===== config.mk =====
export PLATFORM = ihp-sg13g2
export DESIGN_NAME = alu_ctrl_unit
export DESIGN_NICKNAME = d
export VERILOG_FILES = /design/src/rtl/alu_ctrl_pkg.sv /design/src/rtl/alu_ctrl_unit_aludec_ext.sv /design/src/rtl/alu_ctrl_unit.sv
export SDC_FILE = /design/constraint.sdc
export NUM_CORES = 1
export LEC_CHECK = 0
export BUFFER_PORTS_ARGS = -buffer_cell sg13g2_buf_2
export CORE_AREA = 22 22 85 88
export CTS_BUF_LIST = sg13g2_buf_4 sg13g2_buf_8
export DETAILED_ROUTE_END_ITERATION = 7
export DIE_AREA = 0 0 107 110
export PLACE_DENSITY = 0.72
export SYNTH_ARGS = -nofsm -noshare
export SYNTH_HDL_FRONTEND = slang
export SYNTH_SLANG_ARGS = --single-unit

===== constraint.sdc =====
create_clock -name clk -period 1.8 [get_ports clk]
set_clock_uncertainty 0.05 [all_clocks]
set_input_delay 0.36 -clock clk [delete_from_list [all_inputs] [get_ports clk]]
set_output_delay 0.36 -clock clk [all_outputs]
set_load 0.005 [all_outputs]

===== src/rtl/alu_ctrl_pkg.sv =====
`default_nettype none
// ============================================================================
//  Module   : alu_ctrl_pkg
//  Purpose  : Shared ALU control codes, main-decoder ALU classes, FSM state
//             encoding and latency helpers for the registered ALU decoder.
//  Revision : 1.0  initial release
// ============================================================================
package alu_ctrl_pkg;

  // ALU operation codes; the control word zero-extends these to CTRL_W bits
  typedef enum logic [3:0] {
    ALU_ADD  = 4'b0000,
    ALU_SUB  = 4'b0001,
    ALU_AND  = 4'b0010,
    ALU_OR   = 4'b0011,
    ALU_XOR  = 4'b0100,
    ALU_SLT  = 4'b0101,
    ALU_SLL  = 4'b0110,
    ALU_SRL  = 4'b0111,
    ALU_SRA  = 4'b1000,
    ALU_SLTU = 4'b1001,
    ALU_MUL  = 4'b1010,
    ALU_DIV  = 4'b1011
  } alu_ctrl_e;

  // ALU class as produced by the main decoder
  localparam logic [1:0] ALUOP_ADD   = 2'b00;
  localparam logic [1:0] ALUOP_BR    = 2'b01;
  localparam logic [1:0] ALUOP_RTYPE = 2'b10;
  localparam logic [1:0] ALUOP_RSVD  = 2'b11;

  // Handshake FSM states
  typedef enum logic [1:0] {
    ST_IDLE = 2'd0,
    ST_WAIT = 2'd1,
    ST_HOLD = 2'd2
  } fsm_state_e;

  // Extra wait cycles for a decoded op: only M-class ops stall, funct3[2]
  // separates the divide/remainder group from the multiply group.
  function automatic int unsigned lat_of(input logic        md,
                                         input logic [2:0]  funct3,
                                         input int unsigned mul_lat,
                                         input int unsigned div_lat);
    if (!md)
      return 0;
    else if (funct3[2])
      return div_lat;
    else
      return mul_lat;
  endfunction

  // Latency counter width: enough to hold the largest (latency-1), never 0
  function automatic int unsigned cnt_width(input int unsigned mul_lat,
                                            input int unsigned div_lat);
    int unsigned max_lat;
    int unsigned w;
    max_lat = (mul_lat > div_lat) ? mul_lat : div_lat;
    w       = $clog2(max_lat + 1);
    return (w < 1) ? 1 : w;
  endfunction

endpackage : alu_ctrl_pkg
`default_nettype wire


===== src/rtl/alu_ctrl_unit_aludec_ext.sv =====
`default_nettype none
// ============================================================================
//  Module   : aludec_ext
//  Purpose  : Purely combinational ALU decode of ALUOp/funct3/funct7 into an
//             operation code, M-extension flag, illegal flag and div select.
//  Revision : 1.0  initial release
// ============================================================================
module aludec_ext
  import alu_ctrl_pkg::*;
#(
  parameter int unsigned MEXT = 1
) (
  input  logic       opb5,
  input  logic [2:0] funct3,
  input  logic       funct7b5,
  input  logic       funct7b0,
  input  logic [1:0] alu_op,
  output alu_ctrl_e  code,
  output logic       md_op,
  output logic       illegal,
  output logic       is_div
);

  logic m_en;

  // M-extension decode exists only in builds that enable it
  generate
    if (MEXT != 0) begin : g_mext
      assign m_en = 1'b1;
    end else begin : g_no_mext
      assign m_en = 1'b0;
    end
  endgenerate

  // Decode table; M encodings fall back to base R-type when m_en is low
  always_comb begin
    code    = ALU_ADD;
    md_op   = 1'b0;
    illegal = 1'b0;
    is_div  = 1'b0;
    case (alu_op)
      ALUOP_ADD: begin
        code = ALU_ADD;
      end
      ALUOP_BR: begin
        case (funct3[2:1])
          2'b00: code = ALU_SUB;
          2'b10: code = ALU_SLT;
          2'b11: code = ALU_SLTU;
          default: begin
            code    = ALU_SUB;
            illegal = 1'b1;
          end
        endcase
      end
      ALUOP_RTYPE: begin
        if (m_en && opb5 && funct7b0) begin
          md_op  = 1'b1;
          is_div = funct3[2];
          code   = funct3[2] ? ALU_DIV : ALU_MUL;
        end else begin
          case (funct3)
            3'b000:  code = (opb5 && funct7b5) ? ALU_SUB : ALU_ADD;
            3'b001:  code = ALU_SLL;
            3'b010:  code = ALU_SLT;
            3'b011:  code = ALU_SLTU;
            3'b100:  code = ALU_XOR;
            3'b101:  code = funct7b5 ? ALU_SRA : ALU_SRL;
            3'b110:  code = ALU_OR;
            default: code = ALU_AND;
          endcase
        end
      end
      default: begin
        // reserved ALU class: harmless ADD, flagged so the core can trap
        code    = ALU_ADD;
        illegal = 1'b1;
      end
    endcase
  end

endmodule : aludec_ext
`default_nettype wire


===== src/rtl/alu_ctrl_unit.sv =====
`default_nettype none
// ============================================================================
//  Module   : alu_ctrl_unit
//  Purpose  : Registered, valid/ready handshaked ALU control decoder with
//             optional RV32M decode and programmable multiply/divide latency.
//  Revision : 1.0  initial release
// ============================================================================
module alu_ctrl_unit
  import alu_ctrl_pkg::*;
#(
  parameter int unsigned CTRL_W  = 4,
  parameter int unsigned MEXT    = 1,
  parameter int unsigned MUL_LAT = 3,
  parameter int unsigned DIV_LAT = 32
) (
  input  logic              clk,
  input  logic              reset,
  input  logic              in_valid,
  output logic              in_ready,
  input  logic              opb5,
  input  logic [2:0]        funct3,
  input  logic              funct7b5,
  input  logic              funct7b0,
  input  logic [1:0]        ALUOp,
  output logic              out_valid,
  input  logic              out_ready,
  output logic [CTRL_W-1:0] ALUControl,
  output logic              md_op,
  output logic              illegal,
  output logic              busy
);

  localparam int unsigned CNT_W = cnt_width(MUL_LAT, DIV_LAT);

  // Per-class latencies are fixed at elaboration; only the class is dynamic
  localparam int unsigned MUL_L = lat_of(1'b1, 3'b000, MUL_LAT, DIV_LAT);
  localparam int unsigned DIV_L = lat_of(1'b1, 3'b100, MUL_LAT, DIV_LAT);

  // Counter preloads: the WAIT state lasts (load + 1) cycles
  localparam logic [CNT_W-1:0] MUL_LOAD = (MUL_L == 0) ? '0 : CNT_W'(MUL_L - 1);
  localparam logic [CNT_W-1:0] DIV_LOAD = (DIV_L == 0) ? '0 : CNT_W'(DIV_L - 1);

  fsm_state_e        state_q;
  fsm_state_e        state_d;
  logic [CNT_W-1:0]  cnt_q;
  logic [CNT_W-1:0]  cnt_d;
  logic [CTRL_W-1:0] ctrl_q;
  logic              md_q;
  logic              illegal_q;

  alu_ctrl_e         dec_code;
  logic              dec_md;
  logic              dec_illegal;
  logic              dec_is_div;
  logic              has_wait;
  logic [CNT_W-1:0]  load_val;
  logic              load;

  aludec_ext #(
    .MEXT (MEXT)
  ) u_dec (
    .opb5     (opb5),
    .funct3   (funct3),
    .funct7b5 (funct7b5),
    .funct7b0 (funct7b0),
    .alu_op   (ALUOp),
    .code     (dec_code),
    .md_op    (dec_md),
    .illegal  (dec_illegal),
    .is_div   (dec_is_div)
  );

  // Ready depends on state and out_ready only, never on the data inputs
  assign in_ready  = (state_q == ST_IDLE) || ((state_q == ST_HOLD) && out_ready);
  assign out_valid = (state_q == ST_HOLD);
  assign busy      = (state_q == ST_WAIT);

  assign ALUControl = ctrl_q;
  assign md_op      = md_q;
  assign illegal    = illegal_q;

  // Select the wait length of the request currently on the inputs
  always_comb begin
    has_wait = 1'b0;
    load_val = '0;
    if (dec_md) begin
      has_wait = dec_is_div ? (DIV_L != 0) : (MUL_L != 0);
      load_val = dec_is_div ? DIV_LOAD : MUL_LOAD;
    end
  end

  // Next-state and counter logic; an accepted request overrides the step
  always_comb begin
    state_d = state_q;
    cnt_d   = cnt_q;
    load    = 1'b0;
    case (state_q)
      ST_IDLE: begin
        if (in_valid) load = 1'b1;
      end
      ST_WAIT: begin
        if (cnt_q == '0) state_d = ST_HOLD;
        else             cnt_d   = cnt_q - CNT_W'(1);
      end
      ST_HOLD: begin
        if (out_ready) begin
          if (in_valid) load    = 1'b1;
          else          state_d = ST_IDLE;
        end
      end
      default: state_d = ST_IDLE;
    endcase
    if (load) begin
      state_d = has_wait ? ST_WAIT : ST_HOLD;
      cnt_d   = has_wait ? load_val : '0;
    end
  end

  // State and latency counter registers
  always_ff @(posedge clk or posedge reset) begin
    if (reset) begin
      state_q <= ST_IDLE;
      cnt_q   <= '0;
    end else begin
      state_q <= state_d;
      cnt_q   <= cnt_d;
    end
  end

  // Output register: captured only on accept, so it is stable under stall
  always_ff @(posedge clk or posedge reset) begin
    if (reset) begin
      ctrl_q    <= '0;
      md_q      <= 1'b0;
      illegal_q <= 1'b0;
    end else if (load) begin
      ctrl_q    <= CTRL_W'(dec_code);
      md_q      <= dec_md;
      illegal_q <= dec_illegal;
    end
  end

endmodule : alu_ctrl_unit
`default_nettype wire


==> summary.md, run 1 <==
| Metric | Value |
|---|---|
| Outcome | finished, final reports clean |
| Max-fanout violation count | 0 |
| Top cells by area, synth | dfrbpq_1 (45%), o21ai_1 (8.3%), a21oi_1 (6.5%) |
| Inst Count DP | 126 |
| FILL cells | 263 |
| Largest family of logic cells by synthesized area | simple AND/OR/NAND/NOR gates |
| Largest net degree at the start of global routing | 9 |
| Synthesized cell area | approximately 1500 sq um |
| Post-CTS sizing | 0 |
| DRT Wirelength | roughly 3100 um |
| Final setup vio count | 0 |
| Clock Pin Slew Worst Setup and Hold Paths | about 50 ps |
| Syn avg cell area | 14.9 sq um |
| Most frequent cells after synthesis | dfrbpq_1 (14), o21ai_1 (14), a21oi_1 (11) |
| Mux cell area share after synthesis | under 10% |
| Post-CTS Setup Inserts | 0 |
| Hold Fails Final Rpt | 0 |
| Final nets | roughly 140 |
| Min Tclk post-route | roughly 1200 ps |
| Sequential area share after synthesis | ~45% |
| Largest area contributor in the netlist | dfrbpq_1 |
| Predominant post-synthesis flop cell | dfrbpq_1 |
| Max-cap violations | 0 |
| Row count | 17 |
| Routing usage on Metal3 | between 5 and 6% |
| Max-slew violations | 0 |
| Pre-CTS setup slack | around 570 ps |
| Max VDD drop | approximately 0.0024 V |
| Fin Setup TNS | 0 ps |
| Min-delay worst type | reg -> reg |
| Area Overhead vs Synth | 16.0% |
| Clock Latency Late Sink | 170 ps |
| Tapcells | 0 |
| Grt ovf | 0 |
| F_max | about 0.86 GHz |
| Worst Path Required | about 1400 ps |
| Hold buffer count at CTS | 0 |
| Finished Layout Cells | roughly 130 |
| N_diodes | 0 |
| Final HPWL DP | around 2600 um |
| Sum of routed wire segments on Metal2 | around 1800 um |
| Simple-gate share of the synthesized area | between 20% and 30% |
| Initial antenna violation count | 0 |
| Clock buffer depth | 2 |
| Cell variety after synth | 28 |
| Antenna Nets Post-Route | 0 |
| CTS tree | done |
| TritonCTS Sinks | 14 |
| Post-synth net total | approximately 120 |
| R2R Path Start | state_q[0] |
| Die width | ~110 um |
| Total track usage | approximately 4% |
| Crit. Startpoint | state_q[0] |
| RSZ-0062 raised after global routing | no |
| Number of remaining DRC errors | 0 |
| R2R setup slack | a little under 800 ps |
| GPL Wtd Cong | 0.511 |
| Relative slew slack | between 90% and 100% |
| Grt Metal4 use | less than 1% |
| DRT Pass-1 Iters | 4 |
| Worst-Margin Slew | approximately 220 ps |
| Startpoint types | register |
| Num CTS Buffers | 3 |
| # H-tree levels | 1 |
| Port bufs | 20 |
| Metal4 wire len | 55 um |
| #FFs+latches synth | 14 |
| Final worst setup slack | ~640 ps |
| I/O Pins | 21 |
| Initial Util | between 30 and 40% |
| DR vias | 789 |
| CP Class | reg -> out |
| Pleak | roughly 0.15 uW |
| Compound-cell area share of the yosys netlist | roughly a fifth |
| Number of DRC markers in iteration 0 | a little under 100 |
| Vias/cell | 6.12 |
| Root Buffer | buf_4 |
| Period utilization | 64.6% |
| Metal3 wire len | around 1300 um |
| Die H | ~110 um |
| Synth Warn # | 1 |
| Total die area | roughly 12000 sq um |
| Post-synth top area share | between 40 and 50% |
| Arr. time, crit path | 750 ps |
| GR peak layer | Metal2 |
| Vias in the first global route | approximately 840 |
| Share of cells above drive strength 1 | between 20% and 30% |
| Crit. End Element | output pin |
| Worst Hold Launch | ALUControl[1] |
| Metal2 Usage GRT | roughly a tenth |
| Cells after Synth | between 100 and 150 |
| First-pass GRT wire length | 5110 um |
| CP Max Fanout | 8 |
| Core Footprint | just over 4000 sq um |
| Area after DPL | 1730 sq um |
| Finished Cell Area | between 1500 and 2000 sq um |
| Routed WL per cell | around 24 um |
| PD cells | roughly 400 nW/um^2 |
| Post-synthesis xor/xnor area fraction | 0% |
-- cells by family after synthesis --
kind of cell / Yosys count
buf+inv: 12
flops: 14
mux: 1
compound gates: 31
simple gates: 45
-- per-layer routing --
metal / share of wire, % / vias up
Metal5: 0 / -
Metal4: 1.8 / 0
Metal3: 41 / 14
Metal2: 57 / 351
Metal1: - / 424
-- stage by stage --
stage               utilization (%)  power, uW  hold WS (ps)
finish                         44.0        704           241
global route                   44.0        735           276
global placement               42.9        587           232
CTS                            44.0        710           247
detailed placement             42.9        592           233
floorplan                         -        541           220
-- registers in the layout, summed over array words and instances, names as in the netlist --
name and count:
cnt_q 6, illegal 1, md_op 1, ALUControl 4
state_q 2
-- cell usage in the layout (no fill, tap or decap), types with 3 or more instances in the layout --
| cell type | Yosys | layout |
|---|---|---|
| nand2_1 | 6 | 6 |
| buf_4 | 0 | 3 |
| nor2b_1 | 3 | 3 |
| nand2b_1 | 10 | 10 |
| dfrbpq_1 | 14 | 14 |
| buf_1 | 1 | 5 |
| nand3b_1 | 3 | 3 |
| o21ai_1 | 14 | 14 |
| buf_2 | 1 | 20 |
| a221oi_1 | 3 | 3 |
| a21oi_1 | 11 | 11 |
| inv_1 | 10 | 10 |
| nor2_1 | 5 | 5 |
-- area by class of cell --
class                           instances  area (sq um)  area share, %
Inverter                               10          54.4           3.06
Sequential cell                        14           686           38.6
Clock buffer                            3          43.5           2.45
Timing Repair Buffer                   25           218           12.2
Multi-Input combinational cell         77           777           43.7
-- path summary, 6_finish.rpt --
path / endpoint / cells after the start
max in group asynchronous: cnt_q[4] / 3
min in group asynchronous: cnt_q[5] / 2
max reg2reg: cnt_q[3] / 4
min reg2reg: ALUControl[1] / 2
min: ALUControl[1] / 2
max: busy / 3
-- critical path: stages, from the launching register on --
cell	delay, ps
dfrbpq_1	270
nand2b_2	160
inv_1	70
buf_2	80
-- power by group --
group	switching [uW]	internal [uW]
Clock	58.7	61.4
Combinational	56.6	51.0
Sequential	15.6	461
Total	131	573
Power figures use the tool's default switching activity.
==> run 2: changes to the inputs <==
--- a/config.mk
+++ b/config.mk
@@ -5,12 +5,13 @@
 export SDC_FILE = /design/constraint.sdc
 export NUM_CORES = 1
 export LEC_CHECK = 0
+export ABC_AREA = 1
 export BUFFER_PORTS_ARGS = -buffer_cell sg13g2_buf_2
 export CORE_AREA = 22 22 85 88
 export CTS_BUF_LIST = sg13g2_buf_4 sg13g2_buf_8
 export DETAILED_ROUTE_END_ITERATION = 7
 export DIE_AREA = 0 0 107 110
-export PLACE_DENSITY = 0.72
+export PLACE_DENSITY = 0.76
 export SYNTH_ARGS = -nofsm -noshare
 export SYNTH_HDL_FRONTEND = slang
 export SYNTH_SLANG_ARGS = --single-unit
==> constraint.sdc (replaced) <==
create_clock -name clk -period 1 [get_ports clk]
set_clock_uncertainty 0.05 [all_clocks]
set_input_delay 0.2 -clock clk [delete_from_list [all_inputs] [get_ports clk]]
set_output_delay 0.2 -clock clk [all_outputs]
set_load 0.005 [all_outputs]
==> summary.md, run 2 <==
| Metric | Value |
|---|---|
| PD cells | roughly 890 nW/um^2 |
| Cells after Synth | 122 |
| Core Footprint | just over 4000 sq um |
| R2R setup slack | a little under 10 ps |
| Min-delay worst type | in -> reg |
| Share of cells above drive strength 1 | 27.4% |
| Final worst setup slack | 9.65 ps |
| Clock buffer depth | 2 |
| Die width | between 100 and 150 um |
| Top cells by area, synth | dfrbpq_1 (43%), nand2_1 (17%), o21ai_1 (6.3%) |
| Number of DRC markers in iteration 0 | between 70 and 80 |
| Initial antenna violation count | 0 |
| I/O Pins | 21 |
| Pre-CTS setup slack | -41.8 ps |
| Max-cap violations | 0 |
| Max-slew violations | 0 |
| DRT Pass-1 Iters | 4 |
| Hold Path End | illegal |
| Vias in the first global route | 938 |
| Sequential area share after synthesis | a little over two fifths |
| Outcome | finished, final reports clean |
| Die H | about 110 um |
| Max reg flops | 6 |
| Worst Hold Launch | ALUOp[0] |
| Finished Layout Cells | approximately 170 |
| Root Buffer | buf_4 |
| # H-tree levels | 1 |
| Cell variety after synth | 23 |
| Largest net degree at the start of global routing | 9 |
| Worst-Margin Slew | ~220 ps |
| Total power | ~1800 uW |
| Reg-to-reg endpoint | cnt_q[4] |
| Antenna Nets Post-Route | 0 |
| Total track usage | just over 4% |
| Min Tclk post-route | about 990 ps |
| First-pass GRT wire length | ~5400 um |
| DRT Wirelength | around 3300 um |
| Crit. End Element | register |
| Max-fanout violation count | 0 |
| N_diodes | 0 |
| Commonest non-fill, non-tap cell in the layout | nand2_1 |
| R2R Path Start | cnt_q[0] |
| Period utilization | roughly 99% |
| CP Class | reg -> reg |
| Final setup vio count | 0 |
| Fin Setup TNS | 0 ps |
| Top-count cell post-synth | nand2_1 |
| Post-synth net total | 134 |
| Initial Util | about two fifths |
| TritonCTS Sinks | 14 |
| Clock Pin Slew Worst Setup and Hold Paths | roughly 50 ps |
| Num CTS Buffers | 3 |
| CTS tree | done |
| F_max | just over 1 GHz |
| Tapcells | 0 |
| Port bufs | 20 |
| DR vias | approximately 900 |
| Synth Warn # | 1 |
| Syn avg cell area | between 10 and 15 sq um |
| Largest area contributor in the netlist | dfrbpq_1 |
| Grt ovf | 0 |
| Max VDD drop | roughly 0.0066 V |
| Post-synth top area share | between 40 and 50% |
| Hold Fails Final Rpt | 0 |
| Hold path cells | 3 |
| Relative slew slack | a little over 90% |
| Vias/cell | ~5.3 |
| Area Overhead vs Synth | 26.8% |
| Final HPWL DP | 2630 um |
| Synthesized cell area | around 1600 sq um |
| Reg with most FFs | cnt_q |
| FILL cells | ~260 |
| Final nets | approximately 180 |
| Total die area | 11800 sq um |
| Reg2Reg Depth | 8 |
| Routed WL per cell | around 19 um |
| Clock Latency Late Sink | roughly 170 ps |
| Most frequent cells after synthesis | nand2_1 (37), inv_1 (16), dfrbpq_1 (14) |
| CP Max Fanout | 7 |
| Arr. time, crit path | 1000 ps |
| Number of remaining DRC errors | 0 |
| Startpoint types | register |
| Pleak | roughly 0.13 uW |
| Worst Path Required | between 1000 and 1500 ps |
| Most frequent cells in the layout | nand2_1 (35), buf_2 (23), buf_1 (20) |
| Row count | 17 |
| Inst Count DP | between 150 and 200 |
| GPL Wtd Cong | between 0.5 and 0.6 |
| RSZ-0062 raised after global routing | yes |
| #FFs+latches synth | 14 |
| Predominant post-synthesis flop cell | dfrbpq_1 |
[run 2: changes by cell type in the layout (fill, tap and decap cells not counted), moves of 3 or more]
| cell | delta |
|---|---|
| nand2_2 | +5 |
| nor2b_1 | -3 |
| inv_1 | +6 |
| buf_1 | +15 |
| o21ai_1 | -3 |
| a21oi_1 | -9 |
| nand2_1 | +29 |
| buf_2 | +3 |
| dfrbpq_2 | +4 |
| nor2_2 | +4 |
| nand2b_1 | -8 |
| dfrbpq_1 | -4 |
| nand3_1 | +7 |
[run 2: worst max-delay path, stage by stage, from the launching register on]
cell and delay [ps]:
dfrbpq_2 190, nor2_2 70, nand3_1 130, nor2_2 100, nand2_2 50, nand2_2 70, buf_1 80, nand3_1 80
nand2_1 60
[run 2: cell families (layout without fill, tap and decap cells)]
| logic type | after synthesis | after routing | share of synthesized area, % |
|---|---|---|---|
| simple gates | 71 | 71 | 37.4 |
| flops | 14 | 14 | 43.5 |
| buf+inv | 18 | 64 | 6.90 |
| compound gates | 17 | 17 | 10.5 |
| xor+xnor | 2 | 2 | 1.84 |
[run 2: worst max-delay path by stage]
| stage | startpoint | endpoint | slack, ps |
|---|---|---|---|
| 2_1_floorplan | cnt_q[0] | cnt_q[1] | 70 |
| 3_3_place_gp | out_ready | cnt_q[2] | 20 |
| 3_5_place_dp | out_ready | cnt_q[2] | -40 |
| 4_1_cts | cnt_q[2] | cnt_q[2] | 10 |
| 5_1_grt | cnt_q[3] | cnt_q[4] | -60 |
| 6_report | cnt_q[0] | cnt_q[4] | 10 |
[run 2: per-layer routing]
metal   vias up  track usage (%)  wire length (um)
Metal1      495                -                 -
Metal2      386             11.4              1860
Metal3       14             5.67              1290
Metal4        0                0               118
Metal5        -                0                 0
[run 2: repair_timing]
item / in CTS / in global routing
hold buffers: 0 / 0
cloned: 0 / 0
pin swaps: 0 / 3
gates resized for setup: 2 / 8
endpoints found under the hold margin: 0 / 0
setup endpoints to repair: 3 / 8
setup buffers: 0 / 8
[run 2: where the power goes]
group	internal, uW	switching (uW)
clock	111	111
combinational	258	300
sequential	946	58.6
[run 2: stage by stage]
stage	util, %	area [sq um]	hold slack, ps
finish	49.5	2000	157
global route	49.5	2000	159
CTS	47.6	1920	158
detailed placement	46.3	1870	233
global placement	46.3	1870	226
floorplan	-	1580	216
[run 2: layout make-up]
cell class / instances / area [sq um] / share of cell area [%]
Multi-Input combinational cell: 90 / 802 / 40.1
Clock buffer: 3 / 43.5 / 2.18
Inverter: 17 / 94.3 / 4.71
Sequential cell: 14 / 693 / 34.6
Timing Repair Buffer: 44 / 368 / 18.4
